--- src/rtl/rsa_pkg.sv ---
`default_nettype none
// ---------------------------------------------------------------------------
// rsa_pkg
//   Shared types and constants for the RSA message sequencer slice.
//   Rev 1.0 - initial release
// ---------------------------------------------------------------------------
package rsa_pkg;

   // Default plaintext/ciphertext width of the encryption stage
   localparam int K_DEF        = 8;
   // Shortest enable-low gap that lets the encryption stage re-initialise
   localparam int GAP_MIN      = 4;
   // Default number of RUN cycles before declaring a timeout
   localparam int MAX_WAIT_DEF = 4096;

   typedef enum logic [2:0] {
      IDLE    = 3'd0,
      RUN     = 3'd1,
      EMIT    = 3'd2,
      RECOVER = 3'd3,
      DONE    = 3'd4,
      ERR     = 3'd5
   } seq_state_t;

endpackage
`default_nettype wire

--- src/rtl/rsa_msg_sequencer_if.sv ---
`default_nettype none
// ---------------------------------------------------------------------------
// rsa_msg_sequencer_if
//   Encryption-stage handshake plus downstream ciphertext stream.
//   master = sequencer side, slave = encryption stage / downstream side.
//   Rev 1.0 - initial release
// ---------------------------------------------------------------------------
interface rsa_msg_sequencer_if
   import rsa_pkg::*;
#(
   parameter int K  = K_DEF,
   parameter int AW = 4
) ();

   logic          enc_en;
   logic [K-1:0]  enc_a;
   logic          enc_ready;
   logic [K-1:0]  enc_cipher;
   logic          out_valid;
   logic [K-1:0]  out_data;
   logic [AW-1:0] out_idx;
   logic          out_ready;

   modport master (
      output enc_en, enc_a, out_valid, out_data, out_idx,
      input  enc_ready, enc_cipher, out_ready
   );

   modport slave (
      input  enc_en, enc_a, out_valid, out_data, out_idx,
      output enc_ready, enc_cipher, out_ready
   );

endinterface
`default_nettype wire

--- src/rtl/rsa_msg_ram.sv ---
`default_nettype none
// ---------------------------------------------------------------------------
// rsa_msg_ram
//   DEPTH x K message buffer: synchronous write, combinational read.
//   Contents are deliberately not reset.
//   Rev 1.0 - initial release
// ---------------------------------------------------------------------------
module rsa_msg_ram
   import rsa_pkg::*;
#(
   parameter int K     = K_DEF,
   parameter int DEPTH = 16,
   parameter int AW    = 4
) (
   input  logic          clk,
   input  logic          we,
   input  logic [AW-1:0] waddr,
   input  logic [K-1:0]  wdata,
   input  logic [AW-1:0] raddr,
   output logic [K-1:0]  rdata
);

   logic [K-1:0] mem [DEPTH];

   // Write port: one byte per strobe
   always_ff @(posedge clk) begin
      if (we) begin
         mem[waddr] <= wdata;
      end
   end

   assign rdata = mem[raddr];

endmodule
`default_nettype wire

--- src/rtl/rsa_msg_sequencer.sv ---
`default_nettype none
// ---------------------------------------------------------------------------
// rsa_msg_sequencer
//   Feeds a buffered plaintext message byte by byte into the modular
//   exponentiation stage, forces an enable-low recovery gap between bytes
//   and streams each ciphertext downstream over valid/ready.
//   Rev 1.0 - initial release
// ---------------------------------------------------------------------------
module rsa_msg_sequencer
   import rsa_pkg::*;
#(
   parameter int K        = K_DEF,
   parameter int DEPTH    = 16,
   parameter int AW       = 4,
   parameter int GAP      = GAP_MIN,
   parameter int MAX_WAIT = MAX_WAIT_DEF,
   parameter int WW       = 13
) (
   input  logic                clk,
   input  logic                rst_n,
   input  logic                load_we,
   input  logic [AW-1:0]       load_addr,
   input  logic [K-1:0]        load_data,
   input  logic [AW:0]         msg_len,
   input  logic                start,
   output logic                busy,
   output logic                done,
   output logic                err_timeout,
   rsa_msg_sequencer_if.master bus
);

   localparam int            GW        = (GAP > 1) ? $clog2(GAP) : 1;
   localparam logic [AW:0]   DEPTH_L   = (AW+1)'(DEPTH);
   localparam logic [WW-1:0] WAIT_LAST = WW'(MAX_WAIT - 1);
   localparam logic [GW-1:0] GAP_LAST  = GW'(GAP - 1);

   seq_state_t    state, state_n;
   logic [AW-1:0] idx, idx_n;
   logic [AW:0]   len, len_n, len_clamp;
   logic [WW-1:0] wait_cnt, wait_n;
   logic [GW-1:0] gap_cnt, gap_n;
   logic          busy_n, done_n, err_n, valid_n;
   logic [K-1:0]  data_n;
   logic [AW-1:0] oidx_n;
   logic [K-1:0]  rd_data;
   logic          write_en;

   // The buffer is frozen while a message is in flight
   assign write_en  = load_we & ~busy;
   assign len_clamp = (msg_len > DEPTH_L) ? DEPTH_L : msg_len;

   // Read address follows the next index so enc_a is loaded on RUN entry
   rsa_msg_ram #(
      .K     (K),
      .DEPTH (DEPTH),
      .AW    (AW)
   ) u_ram (
      .clk   (clk),
      .we    (write_en),
      .waddr (load_addr),
      .wdata (load_data),
      .raddr (idx_n),
      .rdata (rd_data)
   );

   // Next-state and next-output decode
   always_comb begin
      state_n = state;
      idx_n   = idx;
      len_n   = len;
      wait_n  = wait_cnt;
      gap_n   = gap_cnt;
      busy_n  = busy;
      done_n  = 1'b0;
      err_n   = err_timeout;
      valid_n = bus.out_valid;
      data_n  = bus.out_data;
      oidx_n  = bus.out_idx;
      case (state)
         IDLE: begin
            if (start) begin
               len_n   = len_clamp;
               err_n   = 1'b0;
               idx_n   = '0;
               wait_n  = '0;
               busy_n  = 1'b1;
               state_n = (len_clamp == '0) ? DONE : RUN;
            end
         end
         RUN: begin
            wait_n = wait_cnt + 1'b1;
            // Ready takes priority over a coincident timeout
            if (bus.enc_ready) begin
               data_n  = bus.enc_cipher;
               oidx_n  = idx;
               valid_n = 1'b1;
               state_n = EMIT;
            end else if (wait_cnt == WAIT_LAST) begin
               err_n   = 1'b1;
               busy_n  = 1'b0;
               state_n = ERR;
            end
         end
         EMIT: begin
            if (bus.out_ready) begin
               valid_n = 1'b0;
               if ({1'b0, idx} == (len - 1'b1)) begin
                  busy_n  = 1'b0;
                  state_n = DONE;
               end else begin
                  idx_n   = idx + 1'b1;
                  gap_n   = '0;
                  state_n = RECOVER;
               end
            end
         end
         RECOVER: begin
            if (gap_cnt == GAP_LAST) begin
               wait_n  = '0;
               state_n = RUN;
            end else begin
               gap_n = gap_cnt + 1'b1;
            end
         end
         DONE: begin
            done_n  = 1'b1;
            busy_n  = 1'b0;
            state_n = IDLE;
         end
         ERR: begin
            busy_n  = 1'b0;
            state_n = IDLE;
         end
         default: begin
            state_n = IDLE;
         end
      endcase
   end

   // State and registered outputs; reset aborts any message immediately
   always_ff @(posedge clk or negedge rst_n) begin
      if (!rst_n) begin
         state         <= IDLE;
         idx           <= '0;
         len           <= '0;
         wait_cnt      <= '0;
         gap_cnt       <= '0;
         busy          <= 1'b0;
         done          <= 1'b0;
         err_timeout   <= 1'b0;
         bus.enc_en    <= 1'b0;
         bus.enc_a     <= '0;
         bus.out_valid <= 1'b0;
         bus.out_data  <= '0;
         bus.out_idx   <= '0;
      end else begin
         state         <= state_n;
         idx           <= idx_n;
         len           <= len_n;
         wait_cnt      <= wait_n;
         gap_cnt       <= gap_n;
         busy          <= busy_n;
         done          <= done_n;
         err_timeout   <= err_n;
         bus.enc_en    <= (state_n == RUN);
         if (state_n == RUN) begin
            bus.enc_a <= rd_data;
         end
         bus.out_valid <= valid_n;
         bus.out_data  <= data_n;
         bus.out_idx   <= oidx_n;
      end
   end

endmodule
`default_nettype wire

--- src/flat_wrapper.sv ---
// flat-port wrapper written by rule: the top's interface ports become plain ports
module rsa_msg_sequencer_flat import rsa_pkg::*;
#(
   parameter int K        = K_DEF,
   parameter int DEPTH    = 16,
   parameter int AW       = 4,
   parameter int GAP      = GAP_MIN,
   parameter int MAX_WAIT = MAX_WAIT_DEF,
   parameter int WW       = 13
)
  (clk, rst_n, load_we, load_addr, load_data, msg_len, start, busy, done, err_timeout, bus_enc_en, bus_enc_a, bus_out_valid, bus_out_data, bus_out_idx, bus_enc_ready, bus_enc_cipher, bus_out_ready);
  rsa_msg_sequencer_if #(.K(K), .AW(AW)) bus_i ();
  input  logic clk;
  input  logic rst_n;
  input  logic load_we;
  input  logic [AW-1:0] load_addr;
  input  logic [K-1:0] load_data;
  input  logic [AW:0] msg_len;
  input  logic start;
  output logic busy;
  output logic done;
  output logic err_timeout;
  output wire logic [$bits(bus_i.enc_en)-1:0] bus_enc_en;
  output wire logic [$bits(bus_i.enc_a)-1:0] bus_enc_a;
  output wire logic [$bits(bus_i.out_valid)-1:0] bus_out_valid;
  output wire logic [$bits(bus_i.out_data)-1:0] bus_out_data;
  output wire logic [$bits(bus_i.out_idx)-1:0] bus_out_idx;
  input wire logic [$bits(bus_i.enc_ready)-1:0] bus_enc_ready;
  input wire logic [$bits(bus_i.enc_cipher)-1:0] bus_enc_cipher;
  input wire logic [$bits(bus_i.out_ready)-1:0] bus_out_ready;
  assign bus_enc_en = bus_i.enc_en;
  assign bus_enc_a = bus_i.enc_a;
  assign bus_out_valid = bus_i.out_valid;
  assign bus_out_data = bus_i.out_data;
  assign bus_out_idx = bus_i.out_idx;
  assign bus_i.enc_ready = bus_enc_ready;
  assign bus_i.enc_cipher = bus_enc_cipher;
  assign bus_i.out_ready = bus_out_ready;
  rsa_msg_sequencer #(.K(K), .DEPTH(DEPTH), .AW(AW), .GAP(GAP), .MAX_WAIT(MAX_WAIT), .WW(WW)) u_core (.clk(clk), .rst_n(rst_n), .load_we(load_we), .load_addr(load_addr), .load_data(load_data), .msg_len(msg_len), .start(start), .busy(busy), .done(done), .err_timeout(err_timeout), .bus(bus_i));
endmodule
--- config.mk ---
export PLATFORM = asap7
export DESIGN_NAME = rsa_msg_sequencer_flat
export DESIGN_NICKNAME = d
export VERILOG_FILES = /design/src/rtl/rsa_pkg.sv /design/src/rtl/rsa_msg_sequencer_if.sv /design/src/rtl/rsa_msg_ram.sv /design/src/rtl/rsa_msg_sequencer.sv /design/src/flat_wrapper.sv
export SDC_FILE = /design/constraint.sdc
export NUM_CORES = 1
export LEC_CHECK = 0
export CAP_MARGIN = 20
export CORE_MARGIN = 3
export CORE_UTILIZATION = 40
export CORNER = TC
export CTS_CLUSTER_SIZE = 12
export DETAILED_ROUTE_END_ITERATION = 16
export DONT_BUFFER_PORTS = 1
export PLACE_DENSITY = 0.58
export SYNTH_ARGS = -nofsm -noshare
export SYNTH_HDL_FRONTEND = slang
export SYNTH_SLANG_ARGS = --single-unit
--- constraint.sdc ---
# times in ps, capacitances in fF
create_clock -name clk -period 815 [get_ports clk]
set_clock_uncertainty 20 [all_clocks]
set_input_delay 40.75 -clock clk [delete_from_list [all_inputs] [get_ports clk]]
set_output_delay 40.75 -clock clk [all_outputs]
set_load 0.5 [all_outputs]
After elaboration in Yosys (flattened, before gate mapping)
Memory sizes are Yosys's and may differ from the RTL's. A register that Yosys moved wholly into a read port is not among the register bits.
Cells that the tools add are included.
{"block": "word_totals", "mem_bits_rw": 128, "wordCells": 90, "inputBits": 31, "memories": 1, "register_bits": 44, "output_inout_bits": 25}
{"name": "u_core.u_ram.mem", "words": 16, "word_bits": 8, "read_ports": 1, "rd_clocked_by_memory_dff": 1, "wr": 1, "line": "rsa_msg_ram.sv:23", "text": "logic [K-1:0] mem [DEPTH];"}
{"block": "classes", "mux": 36, "n_reduce_logical": 16, "n_addsub": 4, "n_lt_le_gt_ge": 1, "n_eq_ne": 18, "n_bitwise": 2}
{"cell": "$pmux W13 S3", "n": 1}
{"cell": "$mux W13", "n": 2}
{"cell": "$mux W3", "n": 7}
{"cell": "$add A13 B1 Y13 const B", "n": 1}
{"cell": "$eq A13 B12 Y1 const B", "n": 1}
{"cell": "$mux W1", "n": 13}
{"cell": "$mux W4", "n": 3}
{"cell": "$ne A2 B2 Y1 const B", "n": 6}
{"cell": "$pmux W3 S4", "n": 1}
{"cell": "$pmux W4 S2", "n": 1}
{"cell": "$reduce_and A4 Y1", "n": 2}
{"cell": "$eq A3 B1 Y1 const B", "n": 2}
{"cell": "$eq A3 B2 Y1 const B", "n": 2}
{"cell": "$eq A3 B3 Y1 const B", "n": 2}
{"cell": "$mux W2", "n": 3}
{"cell": "$ne A2 B1 Y1 const B", "n": 3}
{"cell": "$reduce_and A3 Y1", "n": 2}
{"cell": "$reduce_and A6 Y1", "n": 1}
{"cell": "$reduce_bool A2 Y1", "n": 3}
{"cell": "$eq A4 B5 Y1", "n": 1}
{"cell": "$gt A5 B5 Y1 const B", "n": 1}
{"cell": "$logic_not A5 Y1", "n": 1}
{"cell": "$mux W5", "n": 1}
{"cell": "$sub A5 B1 Y5 const B", "n": 1}
{"cell": "other kinds (14)", "n": 16}

Depth between registers and ports, before layout
Gate-level depths: netlist of the first run.
{"block": "logic_depth", "word_depth": 7, "mapped_depth": 13, "ltp_nobuf": 10}

Modules after synthesis
Synthesis of the first run repeated with hierarchy kept, for this count alone.
{"block": "hier_totals", "cells_unflattened": 986, "hier_area_um2": 131.074}
{"mod": "rsa_msg_ram", "area_each_um2": 90.454, "n_inst": 1, "seq_area_each_um2": 37.325, "cells_each": 694}
{"mod": "rsa_msg_sequencer", "area_each_um2": 40.620, "n_inst": 1, "seq_area_each_um2": 19.712, "cells_each": 292}

Worst setup path after synthesis of the first run
OpenSTA, ideal clock, no wires.
{"block": "synth_path", "kind": "reg-to-reg", "startpoint": "reg u_core.len[1]", "endpoint": "reg, netlist name u_core.bus.enc_a[0]", "synth_period_minus_slack_ps": 452.2, "slack_ps": 362.8, "path_stages_with_launch": 13, "t_arrival_ps": 423.5, "n_path_buf": 3, "setup_ps": 8.7, "cell_sequence": "DFFASRHQNx1 -> AND3x4 -> AND4x1 -> OR3x2 -> BUFx6f -> AO21x1 -> AOI221x1 -> BUFx2 -> BUFx2 -> NAND2x1 -> OA211x2 -> OR4x1 -> OA222x2"}
{"block": "synth_via", "elab_chain_cells": 6, "elab_cells_between_ends": 9}
{"item": "from (decl)", "line": "rsa_msg_sequencer.sv:39", "text": "logic [AW:0] len, len_n, len_clamp;"}
{"item": "from (signal assigned)", "line": "rsa_msg_sequencer.sv:159", "text": "len <= len_n;"}
{"item": "$sub A5 B1 Y5 (*)", "line": "rsa_msg_sequencer.sv:107", "text": "if ({1'b0, idx} == (len - 1'b1)) begin"}
{"item": "$eq A4 B5 Y1 (*)", "line": "rsa_msg_sequencer.sv:107"}
{"item": "$mux W3", "line": "rsa_msg_sequencer.sv:107"}
{"item": "$mux W3", "line": "rsa_msg_sequencer.sv:105", "text": "if (bus.out_ready) begin"}
{"item": "$pmux W3 S4", "line": "rsa_msg_sequencer.sv:79", "text": "case (state)"}
{"item": "$eq A3 B1 Y1", "line": "rsa_msg_sequencer.sv:166", "text": "if (state_n == RUN) begin"}
Mark *: on every way between the ends. The rest lies on a longest branch, timed or not.
A chain may end at the register's enable or synchronous reset.

Worst setup path in the final report of the first run
{"block": "layout_path", "startpoint": "reg u_core.state[0]", "endpoint": "reg, netlist name u_core.bus.enc_a[1]"}
{"block": "layout_via", "elab_chain_cells": 4, "elab_cells_between_ends": 12}
{"item": "from (decl)", "line": "rsa_msg_sequencer.sv:37", "text": "seq_state_t state, state_n;"}
{"item": "from (signal assigned)", "line": "rsa_msg_sequencer.sv:157", "text": "state <= state_n;"}
{"item": "$mux W3", "line": "rsa_msg_sequencer.sv:98", "text": "end else if (wait_cnt == WAIT_LAST) begin"}
{"item": "$mux W3", "line": "rsa_msg_sequencer.sv:93", "text": "if (bus.enc_ready) begin"}
{"item": "$pmux W3 S4", "line": "rsa_msg_sequencer.sv:79"}
{"item": "$eq A3 B1 Y1", "line": "rsa_msg_sequencer.sv:166"}
Several ways; a longest one is shown, not always the timed one.

==> impl_summary.txt, run 1 <==
----------------------------------------------------
[Clock tree]
  Clock transition at the register clock pins on the worst setup and hold paths after CTS ... 18 ps
  Post-CTS Repair Setup Buffers ... 0
  CTS tree ... built
  CTS sink count ... 180
  Clock tree root buffer cell ... BUFx4
  Maximum clock path buffer count ... 2
  Number of buffers created by CTS ... 17
  Later-pin clock latency in the skew report ... 88 ps
  H-tree depth reported by CTS ... 4

[Timing]
  Worst slew margin ... 27.4%
  Final period demand of the worst path ... 524 ps
  Number of pins with negative max-slew slack in the final report ... 0
  Fmax achieved ... 1910 MHz
  Final hold slack ... 5.59 ps
  Number of setup violations in the final report ... 0
  Worst-Margin Slew ... 232 ps
  RSZ-0062 raised after global routing ... no
  Number of endpoints with negative hold slack in the final report ... 0
  Share of the clock period used by the worst path after layout ... 64.3%
  Setup TNS ... 0 ps

[Power and ir drop]
  Switch share ... 35.8%
  Fraction of power consumed by sequential logic ... 40.1%
  Maximum resistive drop on vdd ... 0.00315 V
  Leakage component of the power ... 121 nW
  Int Power ... 0.743 mW
  Part of the power in combinational logic ... 40.7%
  PD cells ... 8150 nW/um^2
  Sw Pwr ... 0.414 mW
  Portion of total power attributed to the clock network ... 19.2%

[Global routing]
  Overflow left after global routing ... 0
  Vias in the first global route ... 7609
  M2 Use GR ... 14.1%
  M3 usage ... 11.6%
  Pin count of the biggest net entering global routing ... 83
  First-pass GRT wire length ... 4300 um
  Busiest grt layer ... M2
  Aggregate global-route resource usage ... 6.03%
  Fraction of M4 tracks used by global routing ... 2.31%

[Die]
  Core ar. ... 306 sq um
  Width of the die ... 23.7 um
  Number of primary I/O pins ... 56
  Area of the die ... 564 sq um
  Vert. Die Dim ... 23.7 um
  Initial core utilization ... 41.2%
  Core Rows ... 64

[Routing]
  Initial detailed-routing violation count ... 182
  Post-route DRC ... 0
  Router iterations before antenna repair ... 4
  Average routed wire per standard cell ... 2.35 um
  Post-DRT Antenna Nets ... 0
  DR vias ... 8679
  Total wirelength of the detailed-routed design ... 2840 um
  Vias per inst ... 7.18

[Worst setup path]
  Signal arrival time at the worst endpoint ... 583 ps
  Worst setup SP type ... flop
  Critical path type ... flop to flop
  Element type at the critical path end ... flop
  Crit Reg-Reg Endpoint ... u_core.bus.enc_a[1]
  Crit Path Max Fanout ... 45
  Reg-to-reg critical path startpoint ... u_core.state[0]
  R2r setup slk ... 291 ps
  Required @ worst endpoint ... 874 ps
  Depth of the most critical reg-to-reg path ... 10

[Placement]
  Count of buffers inserted at the top-level ports ... 0
  RD Place Congestion ... 0.539
  Detailed-placement wirelength estimate ... 1870 um

[Finish]
  Count of fill cells added during filler insertion ... 1547
  Antenna cell count ... 0
  Area growth syn-to-layout ... 12.7%
  Layout net count ... 1099
  Fraction of layout instances using a drive strength above 1 ... 30.6%

[Synth]
  Proportion of synthesized chip area in sequential cells ... 45.3%
  Synthesized area per cell ... 0.132 sq um
  Prevailing post-synth register cell ... DFFHQNx1
  Count of cell types in the netlist ... 39
  Async set or reset register ratio after synthesis ... 28.9%
  Number of flip-flops and latches in the synthesized netlist ... 180
  Ys Warns ... 1
  Gate Count Post-Synth ... 952
  Post-synth design cell area ... 126 sq um

[Hold path]
  Worst min-delay path category ... input pin to flop
  Hold endpoint ... u_core.u_ram.mem[14][3]
  Number of cells traversed by the worst hold path ... 3
  Worst Hold Launch ... load_addr[0]

[Run status]
  Outcome ... finished, final reports clean

[Flow run]
  Number of max-capacitance violations reported ... 0

----------------------------------------------------
==> critical path, cell delays in order (launching register included) <==
cell and delay [ps]:
DFFASRHQNx1 89, NAND2x2 27, OR2x2 40, OR3x1 35
AOI21x1 19, AOI221x1 29, INVx2 94, NAND2x1 19
AO33x2 49, OR3x1 35, OA222x2 32
==> worst max-delay path by stage <==
stage	start	end	cells after the start
floorplan	u_core.len[1]	u_core.bus.enc_a[0]	12
CTS	u_core.state[0]	u_core.bus.enc_a[7]	10
global placement	u_core.len[1]	u_core.bus.enc_a[5]	10
detailed placement	u_core.len[1]	u_core.bus.enc_a[7]	10
global route	u_core.state[0]	u_core.bus.enc_a[5]	10
finish	u_core.state[0]	u_core.bus.enc_a[1]	10
==> cell type report <==
type / instances / area [sq um] / area share [%]
Multi-Input combinational cell: 605 / 59.3 / 41.8
Sequential cell: 180 / 57.0 / 40.2
Timing Repair Buffer: 112 / 8.25 / 5.81
Inverter: 100 / 4.40 / 3.10
Clock buffer: 19 / 3.75 / 2.64
Tap cell: 128 / 3.73 / 2.63
Clock inverter: 13 / 3.22 / 2.27
Tie cell: 52 / 2.27 / 1.60
==> flip-flops by register name, indices dropped and copies added (netlist names) <==
name                  count
u_core.bus.enc_a          8
u_core.idx                4
u_core.busy               1
u_core.bus.out_valid      1
u_core.len                5
u_core.bus.enc_en         1
u_core.bus.out_idx        4
u_core.u_ram.mem        128
u_core.done               1
u_core.wait_cnt          13
u_core.err_timeout        1
u_core.bus.out_data       8
u_core.state              3
u_core.gap_cnt            2
==> cell families after synthesis <==
family / share of synthesized area [%]
XOR/XNOR: 0.787
AND/OR/NAND/NOR: 23.1
flip-flops: 45.3
buffers and inverters: 7.59
AO/OA/AOI/OAI: 23.2
other: 0.0347
==> metrics by stage <==
stage	util, %	std cells	setup slack, ps	total power [mW]	cell area, sq um
6_report	46.4	1209	291	1.16	142
4_1_cts	46.3	1203	300	1.16	142
2_1_floorplan	-	1003	363	0.875	128
5_1_grt	46.4	1209	275	1.20	142
3_5_place_dp	41.5	1067	305	0.913	127
3_3_place_gp	41.5	1067	308	0.913	127
==> cell usage after synthesis, types with 6 or more instances <==
master | instances | share of area (%)
NAND2x1 | 160 | 11
DFFHQNx1 | 128 | 30
INVx1 | 98 | 3.4
AO21x1 | 92 | 6.4
OA21x2 | 91 | 7.4
BUFx2 | 58 | 3.4
NOR2x1 | 56 | 3.9
DFFASRHQNx1 | 52 | 16
OA211x2 | 50 | 4.6
OR3x1 | 30 | 2.1
AND3x1 | 27 | 1.9
AND2x2 | 13 | 0.90
OR4x1 | 12 | 0.97
AND4x1 | 9 | 0.73
OA222x2 | 8 | 1.1
OAI21x1 | 8 | 0.74
AOI21x1 | 7 | 0.65
OR2x2 | 7 | 0.49
AO33x2 | 6 | 0.69
==> cell usage in the layout (no fill, tap or decap), drive strengths merged, types with 3 or more instances in the layout <==
cell type / count
XOR2: 4
DFFASRHQN: 52
INV: 105
DFFHQN: 128
OR5: 4
AND2: 15
AOI21: 7
AO33: 6
TIEHI: 52
AND4: 9
AND3: 28
OR3: 31
OAI21: 8
AOI211: 4
OR4: 12
OA222: 8
OA211: 50
CKINVDC: 8
BUF: 131
NAND2: 161
OR2: 7
OA21: 91
AO21: 92
NOR2: 56
AO32: 3
==> power groups by stage <==
stage          Combinational, mW  Sequential, mW  Clock, mW
2_1_floorplan              0.413           0.462          0
3_3_place_gp               0.438           0.474          0
3_5_place_dp               0.439           0.474          0
4_1_cts                    0.473           0.465      0.225
5_1_grt                    0.497           0.470      0.234
6_report                   0.471           0.464      0.222
==> metal layers <==
metal,vias up,wire length (um)
M1,3379,-
M2,4878,1180
M3,387,1340
M6,0,0
M4,33,271
M5,2,47
M7,-,0
==> what timing repair did <==
| item | in CTS | in global routing |
|---|---|---|
| hold endpoints to repair | 208 | 12 |
| resized for setup | 0 | 0 |
| hold buffers | 104 | 6 |
Note: power is estimated with default switching activity, not from simulation.
==> run 2, diff against run 1 <==
--- a/config.mk
+++ b/config.mk
@@ -12,7 +12,7 @@
 export CTS_CLUSTER_SIZE = 12
 export DETAILED_ROUTE_END_ITERATION = 16
 export DONT_BUFFER_PORTS = 1
-export PLACE_DENSITY = 0.58
+export PLACE_DENSITY = 0.6
 export SYNTH_ARGS = -nofsm -noshare
 export SYNTH_HDL_FRONTEND = slang
 export SYNTH_SLANG_ARGS = --single-unit
==> constraint.sdc (replaced) <==
# times in ps, capacitances in fF
create_clock -name clk -period 480 [get_ports clk]
set_clock_uncertainty 20 [all_clocks]
set_input_delay 24 -clock clk [delete_from_list [all_inputs] [get_ports clk]]
set_output_delay 24 -clock clk [all_outputs]
set_load 0.5 [all_outputs]
==> run 2 against run 1 <==
Combinational power grew 87%. Largest cell class unchanged. Via count is 5.0% higher. Sequential power grew 69%. First-iteration DRC count up 31%. Register-to-register slack got worse by 280 ps. Final area rose by 4.3%. Total power increased by 83%.
==> impl_summary.txt, run 2 (same netlist as run 1, synthesis figures left out) <==
----------------------------------------------------
[Routing]
  Initial detailed-routing violation count ... 238
  DR vias ... 9109
  Router iterations before antenna repair ... 4
  M4 WL post-DR ... 301 um
  Post-DRT Antenna Nets ... 0
  Length of routed wiring on M2 ... 1250 um
  Vias per inst ... 7.18
  Post-route DRC ... 0
  Total wirelength of the detailed-routed design ... 2960 um
  Routed length on M3 ... 1350 um
  Average routed wire per standard cell ... 2.33 um

[Run status]
  Outcome ... finished, final reports clean

[Placement]
  Count of buffers inserted at the top-level ports ... 0
  RD Place Congestion ... 0.577
  Detailed-placement wirelength estimate ... 1960 um

[Clock tree]
  CTS resizes ... 0
  CTS tree ... built
  Clock transition at the register clock pins on the worst setup and hold paths after CTS ... 20 ps
  CTS sink count ... 180
  H-tree depth reported by CTS ... 4
  Maximum clock path buffer count ... 2
  Number of buffers created by CTS ... 17
  Clock tree root buffer cell ... BUFx4
  Later-pin clock latency in the skew report ... 88 ps

[Worst setup path]
  Required @ worst endpoint ... 538 ps
  R2r setup slk ... 10 ps
  Crit Path Max Fanout ... 22
  Signal arrival time at the worst endpoint ... 529 ps
  Largest stage delay, worst path ... 79 ps
  Crit Reg-Reg Endpoint ... u_core.bus.enc_a[2]
  Slowest-stage cell, CP ... DFFASRHQNx1
  Worst setup SP type ... flop
  Depth of the most critical reg-to-reg path ... 11
  Reg-to-reg critical path startpoint ... u_core.len[1]
  Critical Path Source ... u_core.len[1]
  Sequence of cells on the critical path ... XNOR2x1 -> AO32x1 -> AO21x1 -> AO21x1 -> AOI221x1 -> BUFx6f -> BUFx6f -> NAND2x1 -> OA211x2 -> OR4x1 -> OA222x2
  Worst setup path endpoint ... u_core.bus.enc_a[2]
  Critical path type ... flop to flop
  Element type at the critical path end ... flop

[Die]
  Core ar. ... 306 sq um
  Area of the die ... 564 sq um
  Width of the die ... 23.7 um
  Vert. Die Dim ... 23.7 um
  Initial core utilization ... 41.2%
  Core Rows ... 64
  Number of primary I/O pins ... 56

[Finish]
  Leading cell type in the layout, fill and taps excluded ... NAND2x1
  Antenna cell count ... 0
  Layout net count ... 1159
  Final Core Density ... 48.4%
  Area growth syn-to-layout ... 17.5%
  Most frequent cells in the layout ... NAND2x1, BUFx2, DFFHQNx1, INVx1, AO21x1
  Flip-flop count of the largest register after layout ... 128
  Fraction of layout instances using a drive strength above 1 ... 34.3%
  Largest register by flop count ... u_core.u_ram.mem
  Count of fill cells added during filler insertion ... 1499
  Leading registers by flop count ... u_core.u_ram.mem: 128 flops, u_core.wait_cnt: 13 flops

[Timing]
  Number of setup violations in the final report ... 0
  Setup TNS ... 0 ps
  Number of endpoints with negative hold slack in the final report ... 0
  Share of the clock period used by the worst path after layout ... 98.0%
  Worst-Margin Slew ... 264 ps
  Worst slew margin ... 17.5%
  Number of pins with negative max-slew slack in the final report ... 0
  Fmax achieved ... 2130 MHz
  Final period demand of the worst path ... 470 ps

[Power and ir drop]
  PD cells ... 14300 nW/um^2
  Total Power Consumption ... 2.12 mW
  Leakage component of the power ... 131 nW
  Maximum resistive drop on vdd ... 0.00394 V

[Global routing]
  Overflow left after global routing ... 0
  Pin count of the biggest net entering global routing ... 53
  Vias in the first global route ... 7960
  First-pass GRT wire length ... 4470 um
  Aggregate global-route resource usage ... 6.24%

[Hold path]
  Worst min-delay path category ... input pin to asynchronous set/reset pin

[Flow run]
  Number of max-capacitance violations reported ... 0

----------------------------------------------------
[run 2: cell count changes in the layout (fill, tap and decap cells not counted), moves of 2 or more]
cell          change
BUFx3            +14
CKINVDCx6p67      -2
BUFx24            +5
BUFx2            +37
INVx4             -2
BUFx6f            +9
INVx3             +2
[run 2: stage by stage]
step	cells	area (sq um)	setup WS [ps]	hold WS (ps)
2_1_floorplan	1003	128	27.8	-17.2
3_3_place_gp	1086	129	22.9	-15.1
3_5_place_dp	1086	129	18.4	-15.2
4_1_cts	1264	148	11.3	0.0233
5_1_grt	1269	148	-0.0665	2.42
6_report	1269	148	9.77	3.31
[run 2: worst max-delay path: cells and delay by family (launching register included)]
| family | cells | cell delay (ps) |
|---|---|---|
| AO/OA/AOI/OAI | 6 | 208 |
| flip-flops | 1 | 79 |
| buffers and inverters | 2 | 64 |
| AND/OR/NAND/NOR | 2 | 51 |
| XOR/XNOR | 1 | 30 |
[run 2: how the worst min path moves through the flow]
stage,from,end,cells past startpoint,slack (ps)
2_1_floorplan,rst_n,u_core.bus.enc_a[0],0,-17
3_3_place_gp,rst_n,u_core.bus.enc_en,0,-15
3_5_place_dp,rst_n,u_core.bus.enc_en,0,-15
4_1_cts,load_data[4],u_core.u_ram.mem[10][4],4,0.02
5_1_grt,load_data[3],u_core.u_ram.mem[11][3],6,2
6_report,rst_n,u_core.bus.enc_en,4,3
[run 2: cell type report]
class	count	area, sq um	area share, %
Multi-Input combinational cell	605	59.3	40.1
Sequential cell	180	57.0	38.5
Timing Repair Buffer	172	13.5	9.11
Clock buffer	23	5.76	3.89
Inverter	100	4.40	2.97
Tap cell	128	3.73	2.52
Tie cell	52	2.27	1.54
Clock inverter	9	2.04	1.38
[run 2: routing by layer]
metal / up-vias / track usage, % / share of wire (%)
M5: 0 / 1.33 / 1.8
M3: 490 / 11.7 / 46
M4: 40 / 2.08 / 10
M2: 5081 / 15.2 / 42
M1: 3498 / - / -
M7: - / 0 / 0
M6: 0 / 0 / 0
[run 2: what timing repair did]
action / in CTS / in global routing
hold endpoints to repair: 210 / 1
setup buffers: 0 / 4
hold buffers: 146 / 1
endpoints found under the setup margin: 0 / 5
[run 2: power breakdown]
group | leakage [nW] | switching (mW) | internal, mW | total, mW
clock network | 10.2 | 0.187 | 0.271 | 0.457
registers | 36.3 | 0.104 | 0.678 | 0.782
logic | 85.0 | 0.422 | 0.460 | 0.882
total | 131 | 0.713 | 1.41 | 2.12
